<file path="src/rtl/mc_ctrl_fsm_pkg.sv">
// rtl/mc_ctrl_fsm_pkg.sv - state encodings, opcode/funct and select-code constants for the control sequencer
package mc_ctrl_fsm_pkg;

    typedef enum logic [2:0] {
        S_IF  = 3'd0,
        S_DCD = 3'd1,
        S_EXE = 3'd2,
        S_MEM = 3'd3,
        S_WB  = 3'd4,
        S_ERR = 3'd5
    } state_e;

    localparam logic [5:0] OP_RTYPE = 6'h00;
    localparam logic [5:0] OP_ORI   = 6'h0D;
    localparam logic [5:0] OP_LW    = 6'h23;
    localparam logic [5:0] OP_SW    = 6'h2B;
    localparam logic [5:0] OP_BEQ   = 6'h04;
    localparam logic [5:0] OP_LUI   = 6'h0F;
    localparam logic [5:0] OP_J     = 6'h02;
    localparam logic [5:0] OP_JAL   = 6'h03;
    localparam logic [5:0] FN_ADDU  = 6'h21;
    localparam logic [5:0] FN_SUBU  = 6'h23;

    localparam logic [1:0] RD_RT    = 2'b00;
    localparam logic [1:0] RD_RD    = 2'b01;
    localparam logic [1:0] RD_RA    = 2'b10;
    localparam logic [1:0] WD_ALU   = 2'b00;
    localparam logic [1:0] WD_MEM   = 2'b01;
    localparam logic [1:0] WD_PC4   = 2'b10;
    localparam logic [1:0] NPC_PC4  = 2'b00;
    localparam logic [1:0] NPC_BR   = 2'b01;
    localparam logic [1:0] NPC_JMP  = 2'b10;
    localparam logic [1:0] EXT_ZERO = 2'b00;
    localparam logic [1:0] EXT_SIGN = 2'b01;
    localparam logic [1:0] EXT_LUI  = 2'b10;
    localparam logic [2:0] ALU_ADD  = 3'b000;
    localparam logic [2:0] ALU_SUB  = 3'b001;
    localparam logic [2:0] ALU_OR   = 3'b010;

    // One bit per supported instruction; all-zero means illegal.
    typedef struct packed {
        logic addu;
        logic subu;
        logic ori;
        logic lw;
        logic sw;
        logic beq;
        logic lui;
        logic j;
        logic jal;
    } iclass_t;

endpackage

</file>
<file path="src/rtl/mc_ctrl_fsm_decode.sv">
// rtl/mc_ctrl_fsm_decode.sv - combinational op/funct to one-hot instruction class plus illegal flag
module mc_ctrl_fsm_decode
    import mc_ctrl_fsm_pkg::*;
(
    input  logic [5:0] op_i,
    input  logic [5:0] funct_i,
    output iclass_t    cls_o,
    output logic       illegal_o
);

    // Classify the instruction word; anything unrecognised leaves every class bit clear.
    always_comb begin
        cls_o = '0;
        case (op_i)
            OP_RTYPE: begin
                cls_o.addu = (funct_i == FN_ADDU);
                cls_o.subu = (funct_i == FN_SUBU);
            end
            OP_ORI:  cls_o.ori = 1'b1;
            OP_LW:   cls_o.lw  = 1'b1;
            OP_SW:   cls_o.sw  = 1'b1;
            OP_BEQ:  cls_o.beq = 1'b1;
            OP_LUI:  cls_o.lui = 1'b1;
            OP_J:    cls_o.j   = 1'b1;
            OP_JAL:  cls_o.jal = 1'b1;
            default: cls_o = '0;
        endcase
        illegal_o = (cls_o == '0);
    end

endmodule

</file>
<file path="config.mk">
export PLATFORM = asap7
export DESIGN_NAME = mc_ctrl_fsm_decode
export DESIGN_NICKNAME = d
export VERILOG_FILES = /design/src/rtl/mc_ctrl_fsm_pkg.sv /design/src/rtl/mc_ctrl_fsm_decode.sv
export SDC_FILE = /design/constraint.sdc
export NUM_CORES = 1
export LEC_CHECK = 0
export CAP_MARGIN = 20
export CELL_PAD_IN_SITES_DETAIL_PLACEMENT = 1
export CELL_PAD_IN_SITES_GLOBAL_PLACEMENT = 1
export CORE_AREA = 3 3 7.1 7.3
export CORNER = WC
export DETAILED_ROUTE_END_ITERATION = 7
export DIE_AREA = 0 0 10.1 10.3
export DONT_BUFFER_PORTS = 1
export PLACE_DENSITY_LB_ADDON = 0.1
export SLEW_MARGIN = 20
export SYNTH_ARGS = -nofsm -noshare
export SYNTH_HDL_FRONTEND = slang
export SYNTH_SLANG_ARGS = --single-unit
</file>
<file path="constraint.sdc">
# times in ps, capacitances in fF
create_clock -name vclk -period 910
set_input_delay 182 -clock vclk [all_inputs]
set_output_delay 182 -clock vclk [all_outputs]
set_load 1 [all_outputs]
</file>
==> out/results.ini, run 1 <==
[synthesis]
synth_compound_area_share_pct=13.2
synth_cell_type_count=14
synthXorXnorAreaFrac_pct=0
synth-simple-area-share_pct=71.6
synth_nets=44
synthAdderAreaFrac_pct=0
syn_inst=32
syn_avg_cell_area_um2=0.0898
yosys_warnings=1
synth_comb_area_leader=simple AND/OR/NAND/NOR gates
yosysSeqAreaShare_pct=0
netlist_area_um2=2.87

[min_path]
min_to=cls_o[7]
hold_depth=1
hold_path.class=in -> out
holdCritStartpoint=funct_i[1]

[timing]
tns_ps=0
finalHoldViolCount=0
finalSetupViolCount=0
timing.final.crit_share_pct=62.3
fin_crit_ps=567
grt_setup_unrepaired=no
timing.fmax_ghz=1.77
setup_slack_ps=343
slew_violations=0
slew_headroom_pct=85.1
worst_pin_slew_ps=47.7

[floorplanning]
die_w_um=10.1
die_area_um2=104
initial_utilization_pct=17.5
fp.dieH_um=10.3
ios=22
rows=15
core-area_um2=16.4

[grt]
grt_pass1_vias=311
grt_max_degree=8
grt_pass1_wl_um=191
overflow=0
track_usage_pct=1.49

[setup_path]
crit_path_start_kind=input port
path_cells=OR4x1 > OR4x2 > NOR2x2 > AND2x4
critPathKind=in -> out
slowest_delay_ps=78
worstPathArrival_ps=385
cp_slowest_cell=OR4x2
worstSetupEndpointType=output pin
path_max_fanout=4
cp.required_ps=728

[pwr]
ir_drop_mv=0.0419
p_per_area_nw_per_um2=272
p_leak_nw=36.4
total_power_uw=1.02

[layout]
syn_to_final_growth_pct=30.5
seq_cell_count=0
nNetsFinal=46
drive_above_1_share_pct=28.1
final_area_um2=3.75
n_antenna_cell=0
layout_commonest_cell=INVx1
multi_input_area_um2=2.43
num-clock-buffers=0
final_cell_mix=INVx1 (10), OR4x2 (3), NOR2x1 (3), AND5x1 (3)
regArea_um2=0
nFillCells=98

[routing]
wl_m4_um=28
detail-route-antenna-nets=0
avgViaCountPerCell=4.89
highest_layer=M5
drt-total-wl_um=135
vias=303
wl_m3_um=40
first_iter_violations=0
drc=0
route.detailed.wl_per_inst_um=2.18
drt_pass1_iterations=1
drt-m2-wl_um=27

[cts]
post-cts-setup-buffers=0
cts_hold_buf=0
post_cts_resized=0

[placement]
hpwlAfterDp_um=125
dp_slack_ps=342
dpl-instance-area_um2=3.75
io_buffers=0
gp_congestion=0.440

[run_status]
status=completed

[flow_run]
cap_viol_max_count=0

[worst max-delay path, delay by kind of cell]
family,cells,cell delay (ps)
simple gates,4,201
[synth_stat cells, types with 2 or more instances]
library cell | n | area [um2]
NOR2x1 | 3 | 0.262
INVx1 | 10 | 0.437
AND4x1 | 2 | 0.204
AND2x4 | 2 | 0.292
OR4x2 | 3 | 0.350
AND5x1 | 3 | 0.350
AND2x2 | 2 | 0.175
[area by class of cell]
type	count	share of cell area, %
Tap cell	30	23.3
Inverter	10	11.7
Multi-Input combinational cell	22	65.0
[cell families after synthesis]
family / after synthesis
AND/OR/NAND/NOR: 19
buffers and inverters: 10
AO/OA/AOI/OAI: 3
[per-layer routing]
metal / GRT usage, % / vias up
M1: - / 113
M2: 1.77 / 144
M3: 2.01 / 32
M4: 1.73 / 14
M5: 2.24 / 0
M6: 0 / 0
M7: 0 / -
[stage by stage]
step / std cells / hold WS (ps) / util, %
finish: 62 / 387 / 22.8
global route: 62 / 388 / 22.8
CTS: 62 / 388 / 22.8
detailed placement: 62 / 388 / 22.8
global placement: 62 / 388 / 22.8
floorplan: 32 / 386 / -
[how the worst max path moves through the flow]
| stage | from | to | slack (ps) | cells after the start |
|---|---|---|---|---|
| 5_1_grt | op_i[4] | cls_o[8] | 337 | 4 |
| 6_report | op_i[4] | cls_o[8] | 343 | 4 |
| 3_5_place_dp | op_i[4] | cls_o[8] | 342 | 4 |
| 4_1_cts | op_i[4] | cls_o[8] | 342 | 4 |
| 2_1_floorplan | op_i[4] | cls_o[7] | 351 | 4 |
| 3_3_place_gp | op_i[4] | cls_o[7] | 345 | 4 |
[report_power, final]
group          internal, mW  leakage (nW)  total [mW]  switching, mW
clock                     0             0           0              0
sequential                0             0           0              0
combinational      0.000447          36.4     0.00102       0.000536
total              0.000447          36.4     0.00102       0.000536
(Power assumes the default switching activity.)
==> inputs of run 2 (changes only) <==
Clock period 910 ps to 480 ps, I/O delays scaled along.
==> out/results.ini, run 2 (synthesized netlist as in run 1, its figures left out) <==
[grt]
grt_pass1_wl_um=190  ; -0.52%
grt_max_degree=8  ; unchanged
use_m3_pct=1.82  ; -0.20 points
overflow=0  ; unchanged
top_usage_layer=M5
grt_util_m4_pct=1.30  ; -0.43 points
grt_pass1_vias=298  ; -4.2%
m2_usage_pct=2.21  ; +0.43 points
track_usage_pct=1.49  ; -0.0066 points

[min_path]
hold_depth=1  ; unchanged
hold_path.class=in -> out
min_to=cls_o[7]
holdCritStartpoint=funct_i[1]

[routing]
detail-route-antenna-nets=0  ; unchanged
drt_pass1_iterations=4  ; +3
route.detailed.wl_per_inst_um=2.15  ; -1.5%
drt-total-wl_um=133  ; -1.5%
avgViaCountPerCell=4.61  ; -5.6%
vias=286  ; -5.6%
drc=0  ; unchanged
first_iter_violations=8  ; +8

[floorplanning]
die_area_um2=104  ; unchanged
core-area_um2=16.4  ; unchanged
initial_utilization_pct=17.5  ; unchanged
ios=22  ; unchanged
rows=15  ; unchanged
die_w_um=10.1  ; unchanged
fp.dieH_um=10.3  ; unchanged

[setup_path]
worstPathArrival_ps=298  ; -87 ps
worstSetupEndpointType=output pin
cp.required_ps=384  ; -344 ps
path_max_fanout=4  ; unchanged
crit_path_start_kind=input port
critPathKind=in -> out

[timing]
finalSetupViolCount=0  ; unchanged
grt_setup_unrepaired=no
finalHoldViolCount=0  ; unchanged
slew_headroom_pct=85.1  ; about the same
slew_violations=0  ; unchanged
fin_crit_ps=394
timing.fmax_ghz=2.54
worst_pin_slew_ps=47.5  ; -0.207 ps
setup_slack_ps=86.4  ; -257 ps
tns_ps=0  ; unchanged
timing.final.crit_share_pct=82.0

[flow_run]
cap_viol_max_count=0  ; unchanged

[layout]
nNetsFinal=46  ; unchanged
num-clock-buffers=0  ; unchanged
drive_above_1_share_pct=28.1  ; unchanged
layout_commonest_cell=INVx1
syn_to_final_growth_pct=30.5  ; unchanged
seq_cell_count=0  ; unchanged
final_cells=62  ; unchanged
regArea_um2=0  ; unchanged
n_antenna_cell=0  ; unchanged
final_cell_mix=INVx1 (10), OR4x2 (3), NOR2x1 (3), AND5x1 (3)

[run_status]
status=completed

[cts]
post_cts_resized=0  ; unchanged
cts_hold_buf=0  ; unchanged
post-cts-setup-buffers=0  ; unchanged

[placement]
dp_slack_ps=83.1  ; -258 ps
gp_congestion=0.439  ; -0.30%
io_buffers=0  ; unchanged
hpwlAfterDp_um=125  ; -0.32%
dp.cells=62  ; unchanged

[pwr]
ir_drop_mv=0.0788  ; +88%
total_power_uw=1.90  ; +86%
p_per_area_nw_per_um2=507  ; +86%
p_leak_nw=36.4  ; unchanged

==> run 2: report_power, final <==
part           total (mW)  switching [mW]  internal, mW
combinational     0.00190         0.00101      0.000847
clock                   0               0             0
sequential              0               0             0
total             0.00190         0.00101      0.000847
==> run 2: worst max-delay path by stage <==
stage | from | end | depth (start not counted) | slack (ps)
after floorplan | op_i[4] | cls_o[7] | 4 | 93
after global placement | op_i[4] | cls_o[7] | 4 | 86
after detailed placement | op_i[4] | cls_o[8] | 4 | 83
after CTS | op_i[4] | cls_o[8] | 4 | 83
after global routing | op_i[4] | cls_o[8] | 4 | 81
final | op_i[4] | cls_o[8] | 4 | 86
==> run 2: per-stage QoR <==
step | hold WS [ps] | utilization (%) | cell area [um2]
after floorplan | 214 | - | 2.87
after global placement | 216 | 22.8 | 3.75
after detailed placement | 216 | 22.8 | 3.75
after CTS | 216 | 22.8 | 3.75
after global routing | 216 | 22.8 | 3.75
final | 215 | 22.8 | 3.75
==> run 2: final cells by class <==
type	instances	area [um2]
Multi-Input combinational cell	22	2.43
Inverter	10	0.437
Fill cell	103	12.7
Tap cell	30	0.875
==> run 2: critical path: stages <==
cell,delay [ps]
OR4x1,64
OR4x2,78
NOR2x2,26
AND2x4,33
==> run 2: routing by layer <==
| metal | up-vias | routed length, um |
|---|---|---|
| M7 | - | 0 |
| M6 | 0 | 0 |
| M5 | 0 | 34 |
| M4 | 14 | 19 |
| M3 | 25 | 45 |
| M2 | 134 | 33 |
| M1 | 113 | - |
==> inputs of run 3 (changes only) <==
Settings changed: ABC_AREA from default to 1.
Clock period 480 ps to 404 ps, I/O delays scaled along.
==> out/results.ini, run 3 <==
[timing]
timing.final.crit_share_pct=76.8
fin_crit_ps=310
finalSetupViolCount=0  ; unchanged
finalHoldViolCount=0  ; unchanged
timing.fmax_ghz=3.22
worst_pin_slew_ps=61.4  ; +13.8 ps
whs_ps=175  ; -40.4 ps
tns_ps=0  ; unchanged
slew_headroom_pct=80.8  ; -4.3 points
setup_slack_ps=93.8  ; +7.38 ps
slew_violations=0  ; unchanged
grt_setup_unrepaired=no

[routing]
route.detailed.wl_per_inst_um=1.86  ; -13%
wl_m3_um=54  ; +20%
vias=300  ; +4.9%
avgViaCountPerCell=4.23  ; -8.4%
detail-route-antenna-nets=0  ; unchanged
drt-m2-wl_um=29  ; -12%
drt_pass1_iterations=2  ; -2
first_iter_violations=7  ; -1
wl_m4_um=26  ; +37%
drc=0  ; unchanged
drt-total-wl_um=132  ; -0.75%

[layout]
regArea_um2=0  ; unchanged
multi_input_area_um2=4.30  ; +77%
num-clock-buffers=0  ; unchanged
nNetsFinal=55  ; +20%
seq_cell_count=0  ; unchanged
n_antenna_cell=0  ; unchanged
drive_above_1_share_pct=46.3  ; +18 points
nFillCells=106  ; +2.9%
final_cell_mix=NOR2x1 (6), INVx1 (5), NAND2x1 (5), NAND2x2 (5)
syn_to_final_growth_pct=18.4
layout_commonest_cell=NOR2x1

[setup_path]
path_max_fanout=4  ; unchanged
worstPathArrival_ps=229  ; -68 ps
critPathKind=in -> out
cp.required_ps=323  ; -61 ps
crit_path_start_kind=input port
worstSetupEndpointType=output pin

[synthesis]
synth_largest_area_cell=NOR3x2
syn_avg_cell_area_um2=0.116  ; +29%
yosysTopAreaCellShare_pct=24.5  ; +9.3 points
yosys_warnings=1  ; unchanged
synth_nets=53  ; +20%
syn_inst=41  ; +28%
yosys-top-cells-count=NOR2x1 (6), INVx1 (5), NAND2x1 (5), NAND2x2 (5)
synthTopCellsByArea=NOR3x2 (25%), NAND2x2 (15%), NOR2x2 (12%), NOR2x1 (11%), NAND2x1 (9.2%)
synth_most_common_cell=NOR2x1
netlist_area_um2=4.75  ; +65%
synth_cell_type_count=13  ; -1
yosysSeqAreaShare_pct=0  ; unchanged

[pwr]
ir_drop_mv=0.157  ; +99%
p_leak_nw=47.0  ; +29%
p_per_area_nw_per_um2=878  ; +73%

[placement]
gp_congestion=0.459  ; +4.7%
hpwlAfterDp_um=132  ; +6.1%
dp_slack_ps=90.5  ; +7.41 ps
io_buffers=0  ; unchanged

[run_status]
status=completed

[grt]
track_usage_pct=1.49  ; about the same
overflow=0  ; unchanged
grt_pass1_wl_um=189  ; -0.53%
grt_pass1_vias=338  ; +13%
grt_max_degree=7  ; -1

[floorplanning]
rows=15  ; unchanged
die_w_um=10.1  ; unchanged
ios=22  ; unchanged
die_area_um2=104  ; unchanged
initial_utilization_pct=29.0  ; +11 points
core-area_um2=16.4  ; unchanged
fp.dieH_um=10.3  ; unchanged

[min_path]
hold_path.class=in -> out
hold_depth=1  ; unchanged
min_to=cls_o[8]
holdCritStartpoint=funct_i[1]

[cts]
cts_hold_buf=0  ; unchanged
post-cts-setup-buffers=0  ; unchanged
post_cts_resized=0  ; unchanged

[flow_run]
cap_viol_max_count=0  ; unchanged

==> run 3: cell type report <==
class | count | area share (%)
inverter | 9 | 8.03
multi-input combinational | 32 | 76.4
tap | 30 | 15.5
==> run 3: power breakdown <==
group | switching, mW | leakage (nW) | total (mW) | internal (mW)
registers | 0 | 0 | 0 | 0
logic | 0.00327 | 47.0 | 0.00494 | 0.00162
clock network | 0 | 0 | 0 | 0
total | 0.00327 | 47.0 | 0.00494 | 0.00162
==> run 3: cells by family after synthesis <==
kind of cell / share of synthesized area, %
AND/OR/NAND/NOR: 90.5
buffers and inverters: 9.51
==> run 3: stage by stage <==
stage	utilization [%]	instances	total power [mW]	area [um2]
finish	34.3	71	0.00494	5.63
global route	34.3	71	0.00524	5.63
CTS	34.3	71	0.00505	5.63
detailed placement	34.3	71	0.00504	5.63
global placement	34.3	71	0.00496	5.63
floorplan	-	41	0.00468	4.75
==> run 3: layer usage <==
layer,part of all wire [%],GRT usage (%)
M2,22,2.07
M6,0,0
M7,0,0
M3,41,2.61
M4,20,1.49
M5,17,1.29
==> run 3: worst max-delay path, cell delays in order <==
cell and delay (ps):
NOR2x1 23, AND2x2 47, NAND3x1 25, NAND2x1 32
NOR2x2 20
==> run 3: worst max path at each step <==
| stage | startpoint | endpoint | slack (ps) |
|---|---|---|---|
| final | op_i[5] | illegal_o | 94 |
| after global routing | op_i[5] | illegal_o | 85 |
| after CTS | op_i[5] | illegal_o | 90 |
| after detailed placement | op_i[5] | illegal_o | 91 |
| after global placement | op_i[5] | illegal_o | 96 |
| after floorplan | op_i[5] | illegal_o | 106 |
